### config.mk
export PLATFORM = asap7
export DESIGN_NAME = rom_port_arbiter
export DESIGN_NICKNAME = d
export VERILOG_FILES = /design/src/rtl/rom_arb_pkg.sv /design/src/rtl/rom_arb_tag_pipe.sv /design/src/rtl/rom_port_arbiter.sv
export SDC_FILE = /design/constraint.sdc
export NUM_CORES = 1
export LEC_CHECK = 0
export ABC_AREA = 1
export BUFFER_PORTS_ARGS = -buffer_cell BUFx4_ASAP7_75t_R
export CORE_MARGIN = 1.2
export CORE_UTILIZATION = 50
export CORNER = WC
export DETAILED_ROUTE_END_ITERATION = 7
export PLACE_DENSITY = 0.82
export REMOVE_ABC_BUFFERS = 1
export SKIP_LAST_GASP = 1
export SLEW_MARGIN = 20
export SYNTH_ARGS = -nofsm -noshare
export SYNTH_HDL_FRONTEND = slang
export SYNTH_SLANG_ARGS = --single-unit
### constraint.sdc
# times in ps, capacitances in fF
create_clock -name clk -period 340 [get_ports clk]
set_clock_uncertainty 15 [all_clocks]
set_input_delay 34 -clock clk [delete_from_list [all_inputs] [get_ports clk]]
set_output_delay 34 -clock clk [all_outputs]
set_load 5 [all_outputs]
### src/rtl/rom_arb_pkg.sv
// Shared constants for the graphics ROM port arbiter: default widths, requester IDs, tag width.
package rom_arb_pkg;

  localparam int unsigned DEF_NUM_REQ = 3;
  localparam int unsigned DEF_ADDR_W  = 12;
  localparam int unsigned DEF_DATA_W  = 8;

  localparam int unsigned REQ_MAP    = 0;
  localparam int unsigned REQ_TILE   = 1;
  localparam int unsigned REQ_SPRITE = 2;

  localparam int unsigned TAG_W = $clog2(DEF_NUM_REQ);

  // Keeps ID fields at least one bit wide when a single requester is configured.
  function automatic int unsigned id_width(input int unsigned n);
    return (n > 1) ? $clog2(n) : 1;
  endfunction

endpackage

### src/rtl/rom_arb_tag_pipe.sv
// Delay line of {valid, requester id} tags that tracks reads in flight through the ROM.
module rom_arb_tag_pipe #(
  parameter int unsigned Depth = 1,
  parameter int unsigned IdW   = 2
) (
  input  logic           clk_i,
  input  logic           clear_ni,
  input  logic           valid_i,
  input  logic [IdW-1:0] id_i,
  output logic           valid_o,
  output logic [IdW-1:0] id_o,
  output logic           any_valid_o
);

  logic [Depth-1:0]          valid_q;
  logic [Depth-1:0][IdW-1:0] id_q;

  always_ff @(posedge clk_i) begin
    if (!clear_ni) begin
      valid_q <= '0;
      id_q    <= '0;
    end else begin
      valid_q[0] <= valid_i;
      id_q[0]    <= id_i;
      for (int unsigned i = 1; i < Depth; i++) begin
        valid_q[i] <= valid_q[i-1];
        id_q[i]    <= id_q[i-1];
      end
    end
  end

  assign valid_o     = valid_q[Depth-1];
  assign id_o        = id_q[Depth-1];
  assign any_valid_o = |valid_q;

endmodule

### src/rtl/rom_port_arbiter.sv
// Shares one synchronous-read graphics ROM port between the map, tile and sprite drawers.
// Define ROM_ARB_ROUND_ROBIN_EN for round-robin arbitration; fixed priority (lowest index) otherwise.
module rom_port_arbiter
  import rom_arb_pkg::*;
#(
  parameter int unsigned NUM_REQ     = DEF_NUM_REQ,
  parameter int unsigned ADDR_W      = DEF_ADDR_W,
  parameter int unsigned DATA_W      = DEF_DATA_W,
  parameter int unsigned ROM_LATENCY = 1
) (
  input  logic                      clk,
  input  logic                      resetn,
  input  logic [NUM_REQ-1:0]        req,
  input  logic [NUM_REQ*ADDR_W-1:0] addr,
  output logic [NUM_REQ-1:0]        gnt,
  output logic [ADDR_W-1:0]         rom_address,
  input  logic [DATA_W-1:0]         rom_q,
  output logic [NUM_REQ-1:0]        rd_valid,
  output logic [DATA_W-1:0]         rd_data,
  output logic                      busy
);

  localparam int unsigned IdW = id_width(NUM_REQ);

  logic [NUM_REQ-1:0] req_rot;
  logic [IdW-1:0]     base;
  logic [IdW-1:0]     off;
  logic [IdW:0]       sum;
  logic [IdW-1:0]     winner;
  logic               any_req;
  logic               found;

  logic [ADDR_W-1:0]  addr_q;
  logic [NUM_REQ-1:0] rd_valid_q;
  logic [DATA_W-1:0]  rd_data_q;

  logic               tail_valid;
  logic [IdW-1:0]     tail_id;
  logic               tags_busy;

  // No grants while reset is sampled, so nothing enters the tag pipe then.
  assign any_req = resetn & (|req);

`ifdef ROM_ARB_ROUND_ROBIN_EN
  logic [IdW-1:0]       rr_ptr_q;
  logic [IdW-1:0]       rr_ptr_d;
  logic [2*NUM_REQ-1:0] req_dbl;

  // Rotate requests so the pointer position lands on bit 0.
  assign req_dbl = {req, req};
  assign req_rot = req_dbl[rr_ptr_q +: NUM_REQ];
  assign base    = rr_ptr_q;

  always_comb begin
    rr_ptr_d = rr_ptr_q;
    if (any_req) begin
      rr_ptr_d = (winner == IdW'(NUM_REQ - 1)) ? '0 : winner + 1'b1;
    end
  end

  always_ff @(posedge clk) begin
    if (!resetn) begin
      rr_ptr_q <= '0;
    end else begin
      rr_ptr_q <= rr_ptr_d;
    end
  end
`else
  assign req_rot = req;
  assign base    = '0;
`endif

  always_comb begin
    off   = '0;
    found = 1'b0;
    for (int unsigned i = 0; i < NUM_REQ; i++) begin
      if (!found && req_rot[i]) begin
        off   = IdW'(i);
        found = 1'b1;
      end
    end
  end

  // Undo the rotation: winner = (base + off) mod NUM_REQ.
  assign sum    = {1'b0, base} + {1'b0, off};
  assign winner = (sum >= (IdW+1)'(NUM_REQ)) ? IdW'(sum - (IdW+1)'(NUM_REQ)) : IdW'(sum);

  always_comb begin
    gnt         = '0;
    rom_address = addr_q;
    if (any_req) begin
      gnt         = NUM_REQ'(1) << winner;
      rom_address = addr[int'(winner)*ADDR_W +: ADDR_W];
    end
  end

  rom_arb_tag_pipe #(
    .Depth (ROM_LATENCY),
    .IdW   (IdW)
  ) u_tag_pipe (
    .clk_i       (clk),
    .clear_ni    (resetn),
    .valid_i     (any_req),
    .id_i        (winner),
    .valid_o     (tail_valid),
    .id_o        (tail_id),
    .any_valid_o (tags_busy)
  );

  always_ff @(posedge clk) begin
    if (!resetn) begin
      addr_q     <= '0;
      rd_valid_q <= '0;
      rd_data_q  <= '0;
    end else begin
      if (any_req) begin
        addr_q <= rom_address;
      end
      rd_valid_q <= tail_valid ? (NUM_REQ'(1) << tail_id) : '0;
      if (tail_valid) begin
        rd_data_q <= rom_q;
      end
    end
  end

  assign rd_valid = rd_valid_q;
  assign rd_data  = rd_data_q;
  assign busy     = (|req) | tags_busy;

endmodule
==> flow_metrics.env, run 1 <==
export IMPL_status="completed"
export IMPL_hold_depth=4
export IMPL_io_pin_count=76
export IMPL_area_delta_synth_final_pct=61.5
export IMPL_htreeDepth=1
export IMPL_setup_viol=0
export IMPL_min_period_over_period_pct=99.3
export IMPL_portBuffers=75
export IMPL_grt_pass1_wl_um=902
export IMPL_cts_made_buffers=3
export IMPL_antenna_cells=0
export IMPL_vdd_drop_max_v=0.00169
export IMPL_coreArea_um2=46.3
export IMPL_die_y_um=9.34
export IMPL_synth_seq_cells=26
export IMPL_firstDrtPassIters=2
export IMPL_remaining_drc_errors=0
export IMPL_p_total_mw=0.202
export IMPL_period_minus_slack_ps=337
export IMPL_r2r_slack_ps=82
export IMPL_yosysWarnings=1
export IMPL_worst_hold_path_endpoint="u_tag_pipe.id_o[0]"
export IMPL_reg2reg_to="rd_valid[2]"
export IMPL_ys_seq_area_share_pct=31.5
export IMPL_fmax_ghz=2.96
export IMPL_maxCapViolCount=0
export IMPL_root_buffer="BUFx2"
export IMPL_min_path_type="in2reg"
export IMPL_grt_max_degree=17
export IMPL_critPathRequiredTime_ps=291
export IMPL_dp_hpwl_um=430
export IMPL_drive_gt1_share_pct=57.5
export IMPL_row_count=25
export IMPL_vias_per_cell=5.59
export IMPL_reg2regPathDepth=3
export IMPL_cp_arrival_ps=288
export IMPL_die_width_um=9.34
export IMPL_wirelength_um=603
export IMPL_power_density_mw_per_mm2=5190
export IMPL_cts_tree="built"
export IMPL_yosys_area_top_type="DFFHQNx1"
export IMPL_synth_cell_types=18
export IMPL_track_usage_pct=8.08
export IMPL_syn_cell_area_um2=24.1
export IMPL_p_leak_nw=508
export IMPL_min_from="req[0]"
export IMPL_r2r_start="u_tag_pipe.any_valid_o"
export IMPL_yosysTopAreaCellShare_pct=31.5
export IMPL_critPathKind="reg2out"
export IMPL_clk_pin_slew_worst_paths_ps=73
export IMPL_rsz0062_at_grt="true"
export IMPL_synth_area_per_cell_um2=0.117
export IMPL_numClockSinks=26
export IMPL_wl_per_cell_um=1.61
export IMPL_maxSlewViolCount=0
export IMPL_drtIter0Drc=3
export IMPL_grt_ovfl_total=0
export IMPL_slew_headroom_pct=66.0
export IMPL_netlist_instances=206
export IMPL_dieArea_um2=87.2
export IMPL_whs_ps=9.34
export IMPL_end_kind="output pin"
export IMPL_clk_path_buf_depth=2
export IMPL_gp_congestion=0.524
export IMPL_setup_tns_ps=0
export IMPL_critPathMaxFanout=2
export IMPL_initial_core_util_pct=52.0
export IMPL_antenna_left=0
export IMPL_grt_pass1_vias=2004
export IMPL_hold_viol_final=0
export IMPL_fin_nets=375
export IMPL_vias=2098
export IMPL_final_core_util_pct=84.0
export IMPL_worstMarginPinSlew_ps=109
export IMPL_ys_top_cells_by_area="DFFHQNx1, NOR2x1, NAND2x1"
export IMPL_critPathLaunchType="register"
export IMPL_worstSkewPairLatency_ps=76
==> worst max-delay path, cell delays in order, from the launching register on <==
cell,delay (ps)
DFFHQNx1,94
INVx1,20
OR4x1,61
BUFx6f,36
==> timing repair <==
item	4_1_cts	5_1_grt
setup buffers	5	5
hold endpoints to repair	1	8
resized for setup	41	19
gates cloned	4	0
hold buffers	1	8
setup endpoints to repair	13	13
pin swaps	19	19
==> metal layers <==
metal,vias to the layer above,routed length [µm],GRT usage [%]
M5,0,23,2.67
M6,0,0,0
M4,29,76,4.90
M7,-,0,0
M2,1065,213,16.3
M1,875,-,-
M3,129,290,15.6
==> how the worst max path moves through the flow <==
stage	slack [ps]	start	cells after the start	to
after floorplan	-23	resetn	5	rom_address[0]
after global placement	-10	req[0]	8	rom_address[9]
after detailed placement	-12	req[0]	8	rom_address[10]
after CTS	-4	req[0]	8	rom_address[8]
after global routing	-8	u_tag_pipe.any_valid_o	3	busy
final	3	u_tag_pipe.any_valid_o	3	busy
==> cells by family after synthesis <==
kind of cell	count (synthesis)	share of synthesized area [%]
AO/OA/AOI/OAI	41	18.9
buffers and inverters	42	9.81
flip-flops	26	31.5
AND/OR/NAND/NOR	97	39.8
==> where the power goes <==
| group | internal [mW] | switching, mW | leakage [nW] |
|---|---|---|---|
| sequential | 0.0765 | 0.00134 | 72.0 |
| combinational | 0.0469 | 0.0429 | 432 |
| clock | 0.0113 | 0.0226 | 4.71 |
| total | 0.135 | 0.0668 | 508 |
==> synth_stat cells <==
| cell | instances |
|---|---|
| AND2x2 | 13 |
| AND4x1 | 3 |
| AOI21x1 | 13 |
| BUFx2 | 5 |
| BUFx3 | 6 |
| BUFx6f | 1 |
| DFFHQNx1 | 26 |
| INVx1 | 29 |
| INVx2 | 1 |
| NAND2x1 | 24 |
| NAND2x2 | 2 |
| NAND3x1 | 12 |
| NOR2x1 | 29 |
| NOR2x2 | 1 |
| OA21x2 | 16 |
| OAI21x1 | 12 |
| OR2x2 | 12 |
| OR4x1 | 1 |
==> state kept, by name, summed over array words and instances, names as in the netlist <==
name / cells
addr_q: 12
u_tag_pipe.any_valid_o: 1
u_tag_pipe.id_o: 2
rd_valid: 3
rd_data: 8
==> stage by stage <==
stage | cells | setup WS [ps] | instance area [µm²]
after floorplan | 194 | -22.7 | 23.1
after global placement | 348 | -9.75 | 34.8
after detailed placement | 348 | -11.8 | 34.8
after CTS | 362 | -4.04 | 37.0
after global routing | 375 | -8.31 | 38.9
final | 375 | 2.53 | 38.9
==> final cells by class <==
class                      instances  area [µm²]
multi-input combinational        139        15.6
timing repair buffer             126        12.6
tap                               50        1.46
inverter                          30        1.33
clock buffer                       4       0.335
fill                             206        7.39
sequential                        26        7.58
==> layout by cell type (no fill, tap or decap), drive strengths merged <==
cell	Yosys	routed
AOI21	13	13
NAND3	12	12
BUF	12	130
NAND2	26	27
INV	30	30
AND4	3	3
OR2	12	12
OAI21	12	12
NOR2	30	30
OA21	16	16
AND2	13	13
OR4	1	1
DFFHQN	26	26
(Power assumes the default switching activity.)
==> run 2: changes to the inputs <==
- MAX_ROUTING_LAYER: unset -> M5
==> flow_metrics.env, run 2 (synthesis gave the netlist of run 1 again) <==
export IMPL_worst_hold_path_endpoint="u_tag_pipe.id_o[1]"
export IMPL_wl_per_cell_um=1.62
export IMPL_cts_tree="built"
export IMPL_whs_ps=15.7
export IMPL_rsz0062_at_grt="true"
export IMPL_reg2regPathDepth=3
export IMPL_area_delta_synth_final_pct=61.4
export IMPL_r2r_start="u_tag_pipe.any_valid_o"
export IMPL_grt_pass1_vias=2056
export IMPL_setup_viol=1
export IMPL_r2r_slack_ps=76
export IMPL_min_from="req[2]"
export IMPL_coreArea_um2=46.3
export IMPL_vias=2128
export IMPL_remaining_drc_errors=0
export IMPL_place_inst=348
export IMPL_critPathMaxFanout=2
export IMPL_fill_cells=215
export IMPL_firstDrtPassIters=4
export IMPL_final_core_util_pct=84.0
export IMPL_setup_tns_ps=-1.39
export IMPL_drtIter0Drc=19
export IMPL_swShare_pct=33.6
export IMPL_hold_viol_final=0
export IMPL_grt_pass1_wl_um=955
export IMPL_track_usage_pct=11.3
export IMPL_portBuffers=75
export IMPL_power_frac_comb_pct=45.6
export IMPL_switchingPower_mw=0.0668
export IMPL_reg2reg_to="rd_valid[1]"
export IMPL_numClockSinks=26
export IMPL_slew_headroom_pct=66.2
export IMPL_final_common_cell="BUFx4"
export IMPL_row_count=25
export IMPL_vias_per_cell=5.71
export IMPL_gp_congestion=0.567
export IMPL_initial_core_util_pct=52.0
export IMPL_worstMarginPinSlew_ps=108
export IMPL_fin_cells=373
export IMPL_critPathLaunchType="register"
export IMPL_vdd_drop_max_v=0.00178
export IMPL_multiInputGateArea_um2=15.6
export IMPL_largest_reg_flops=12
export IMPL_die_width_um=9.34
export IMPL_final_cell_mix="BUFx4, BUFx2, INVx1, NOR2x1, DFFHQNx1"
export IMPL_min_period_over_period_pct=100
export IMPL_drive_gt1_share_pct=57.9
export IMPL_antenna_cells=0
export IMPL_antenna_left=0
export IMPL_p_total_mw=0.199
export IMPL_end_kind="output pin"
export IMPL_wl_m2_um=220
export IMPL_dp_hpwl_um=433
export IMPL_dpl_cell_area_um2=34.8
export IMPL_setup_ws_ps=-1.39
export IMPL_clk_path_buf_depth=2
export IMPL_critPathLaunch="u_tag_pipe.any_valid_o"
export IMPL_violations="setup timing"
export IMPL_maxSlewViolCount=0
export IMPL_dp_slack_ps=-12.7
export IMPL_htreeDepth=1
export IMPL_grt_max_degree=17
export IMPL_wl_m4_um=68
export IMPL_io_pin_count=76
export IMPL_seq_power_share_pct=39.1
export IMPL_critPathKind="reg2out"
export IMPL_maxCapViolCount=0
export IMPL_design_area_um2=38.9
export IMPL_grt_ovfl_total=0
export IMPL_period_minus_slack_ps=341
export IMPL_min_path_type="in2reg"
export IMPL_clk_pin_slew_worst_paths_ps=73
export IMPL_wl_m3_um=282
export IMPL_clock_power_share_pct=15.3
export IMPL_fmax_ghz=2.93
export IMPL_root_buffer="BUFx2"
export IMPL_regMostFlops="addr_q"
export IMPL_worstSkewPairLatency_ps=77
export IMPL_p_int_mw=0.132
export IMPL_cp_arrival_ps=292
export IMPL_critPathRequiredTime_ps=291
export IMPL_hold_depth=4
export IMPL_fin_nets=373
export IMPL_seqCellArea_um2=7.58
export IMPL_status="finished, violations left"
export IMPL_wirelength_um=605
export IMPL_power_density_mw_per_mm2=5120
export IMPL_dieArea_um2=87.2
export IMPL_p_leak_nw=509
export IMPL_die_y_um=9.34
export IMPL_cts_made_buffers=3
==> run 2: worst max-delay path, stage by stage (launching register included) <==
cell      delay (ps)
DFFHQNx1          96
INVx1             22
OR4x1             61
BUFx6f            36
==> run 2: per-layer routing <==
metal / vias up / global-route usage, % / share of wire (%)
M2: 1085 / 16.9 / 36
M6: 0 / - / 0
M3: 138 / 17.6 / 47
M1: 871 / - / -
M7: - / - / 0
M4: 34 / 4.38 / 11
M5: 0 / 3.49 / 5.5
==> run 2: timing repair <==
action | CTS | global route
pin swaps | 24 | 5
gates cloned | 4 | 0
setup buffers | 6 | 1
setup endpoints to repair | 13 | 5
endpoints found under the hold margin | 9 | 1
hold buffers | 9 | 1
resized for setup | 61 | 1
==> run 2: how the worst max path moves through the flow <==
| stage | to | slack [ps] | cells past startpoint |
|---|---|---|---|
| floorplan | rom_address[0] | -23 | 5 |
| global placement | rom_address[9] | -10 | 8 |
| detailed placement | rom_address[2] | -13 | 8 |
| CTS | busy | -3 | 3 |
| global route | busy | -12 | 3 |
| finish | busy | -1 | 3 |
==> run 2: power by group through the flow <==
stage | clock (mW) | combinational [mW] | sequential [mW]
global route | 0.0326 | 0.0941 | 0.0782
global placement | 0 | 0.0758 | 0.0805
detailed placement | 0 | 0.0763 | 0.0806
CTS | 0.0311 | 0.0900 | 0.0778
finish | 0.0305 | 0.0908 | 0.0779
floorplan | 0 | 0.0422 | 0.0807
==> run 2: final cells by class <==
type | instances | share of cell area, %
Clock buffer | 3 | 0.562
Clock inverter | 1 | 0.187
Inverter | 30 | 3.45
Multi-Input combinational cell | 139 | 40.2
Sequential cell | 26 | 19.5
Tap cell | 50 | 3.75
Timing Repair Buffer | 124 | 32.4
==> run 3: changes to the inputs <==
- TNS_END_PERCENT: unset -> 20
==> flow_metrics.env, run 3 (synthesis gave the netlist of run 1 again) <==
export IMPL_whs_ps=4.48
export IMPL_antenna_left=0
export IMPL_clock_power_share_pct=15.3
export IMPL_rsz0062_at_grt="true"
export IMPL_final_core_util_pct=83.7
export IMPL_initial_core_util_pct=52.0
export IMPL_fin_cells=371
export IMPL_power_frac_comb_pct=45.6
export IMPL_worstSkewPairLatency_ps=77
export IMPL_crit_cells=3
export IMPL_reg2regPathDepth=3
export IMPL_fill_cells=217
export IMPL_critPathMaxFanout=2
export IMPL_crit_slowest_cell="DFFHQNx1"
export IMPL_setup_tns_ps=-10.9
export IMPL_remaining_drc_errors=0
export IMPL_hold_viol_final=0
export IMPL_critical_path_buf_inv_count=2
export IMPL_die_width_um=9.34
export IMPL_area_delta_synth_final_pct=60.9
export IMPL_violations="setup timing"
export IMPL_drtIter0Drc=17
export IMPL_setup_viol=9
export IMPL_setup_ws_ps=-2.64
export IMPL_multiInputGateArea_um2=15.6
export IMPL_p_total_mw=0.199
export IMPL_portBuffers=75
export IMPL_wirelength_um=602
export IMPL_maxCapViolCount=0
export IMPL_worstMarginPinSlew_ps=108
export IMPL_slowest_delay_ps=96
export IMPL_final_cell_mix="BUFx4, BUFx2, INVx1, NOR2x1, DFFHQNx1"
export IMPL_swShare_pct=33.5
export IMPL_htreeDepth=1
export IMPL_period_minus_slack_ps=343
export IMPL_seq_power_share_pct=39.2
export IMPL_dp_hpwl_um=433
export IMPL_largest_reg_flops=12
export IMPL_maxSlewViolCount=0
export IMPL_end_kind="output pin"
export IMPL_grt_pass1_wl_um=951
export IMPL_grt_max_degree=17
export IMPL_gp_congestion=0.567
export IMPL_vias_per_cell=5.63
export IMPL_die_y_um=9.34
export IMPL_dpl_cell_area_um2=34.8
export IMPL_grt_pass1_vias=2053
export IMPL_wl_m2_um=218
export IMPL_regMostFlops="addr_q"
export IMPL_vdd_drop_max_v=0.00181
export IMPL_coreArea_um2=46.3
export IMPL_dp_slack_ps=-12.7
export IMPL_track_usage_pct=11.3
export IMPL_final_common_cell="BUFx4"
export IMPL_wl_m3_um=281
export IMPL_cts_tree="built"
export IMPL_critPathLaunchType="register"
export IMPL_root_buffer="BUFx2"
export IMPL_design_area_um2=38.8
export IMPL_status="finished, violations left"
export IMPL_row_count=25
export IMPL_path_cells="INVx1 > OR4x1 > BUFx6f"
export IMPL_power_density_mw_per_mm2=5130
export IMPL_cp_arrival_ps=294
export IMPL_numClockSinks=26
export IMPL_r2r_slack_ps=74
export IMPL_slew_headroom_pct=66.3
export IMPL_switchingPower_mw=0.0666
export IMPL_io_pin_count=76
export IMPL_wl_per_cell_um=1.62
export IMPL_crit_family="flip-flops"
export IMPL_grt_ovfl_total=0
export IMPL_wl_m4_um=66
export IMPL_clk_pin_slew_worst_paths_ps=74
export IMPL_drive_gt1_share_pct=57.6
export IMPL_critPathKind="reg2out"
export IMPL_seqCellArea_um2=7.58
export IMPL_min_path_type="in2reg"
export IMPL_p_int_mw=0.132
export IMPL_vias=2090
export IMPL_cts_made_buffers=3
export IMPL_place_inst=348
export IMPL_fin_nets=371
export IMPL_dieArea_um2=87.2
export IMPL_antenna_cells=0
export IMPL_critPathRequiredTime_ps=291
export IMPL_p_leak_nw=508
export IMPL_clk_path_buf_depth=2
export IMPL_min_period_over_period_pct=101
export IMPL_hold_depth=5
export IMPL_firstDrtPassIters=4
export IMPL_fmax_ghz=2.92
-- run 3: power groups by stage --
stage               combinational, mW  clock (mW)  sequential, mW
floorplan                      0.0422           0          0.0807
global placement               0.0758           0          0.0805
detailed placement             0.0763           0          0.0806
CTS                            0.0898      0.0311          0.0778
global route                   0.0939      0.0326          0.0782
finish                         0.0906      0.0304          0.0778
-- run 3: path summary, 6_finish.rpt --
kind,to,start
worst max register to register,rd_valid[1],u_tag_pipe.any_valid_o
worst min-delay path,addr_q[7],addr[19]
worst min register to register,rd_valid[0],u_tag_pipe.id_o[0]
worst max-delay path,busy,u_tag_pipe.any_valid_o
-- run 3: repair_timing --
action,4_1_cts,5_1_grt
cloned,4,0
setup endpoints to repair,13,13
hold buffers,9,0
setup buffers,5,1
hold endpoints to repair,9,0
resized for setup,60,2
pin swaps,24,6
-- run 3: cell type report --
cell class	count	share of cell area (%)
Sequential cell	26	19.6
Clock buffer	3	0.564
Multi-Input combinational cell	139	40.3
Tap cell	50	3.76
Inverter	30	3.46
Timing Repair Buffer	122	32.1
Clock inverter	1	0.188
-- run 3: worst reg2reg max path: stages (launching register included) --
cell      delay [ps]
DFFHQNx1          97
INVx1             25
BUFx2             52
AND4x1            54
-- run 3: per-layer routing --
| metal | track usage (%) | part of all wire [%] | vias to the layer above |
|---|---|---|---|
| M1 | - | - | 867 |
| M2 | 16.8 | 36 | 1056 |
| M3 | 17.4 | 47 | 133 |
| M4 | 4.34 | 11 | 34 |
| M5 | 3.64 | 5.8 | 0 |
| M6 | - | 0 | 0 |
| M7 | - | 0 | - |
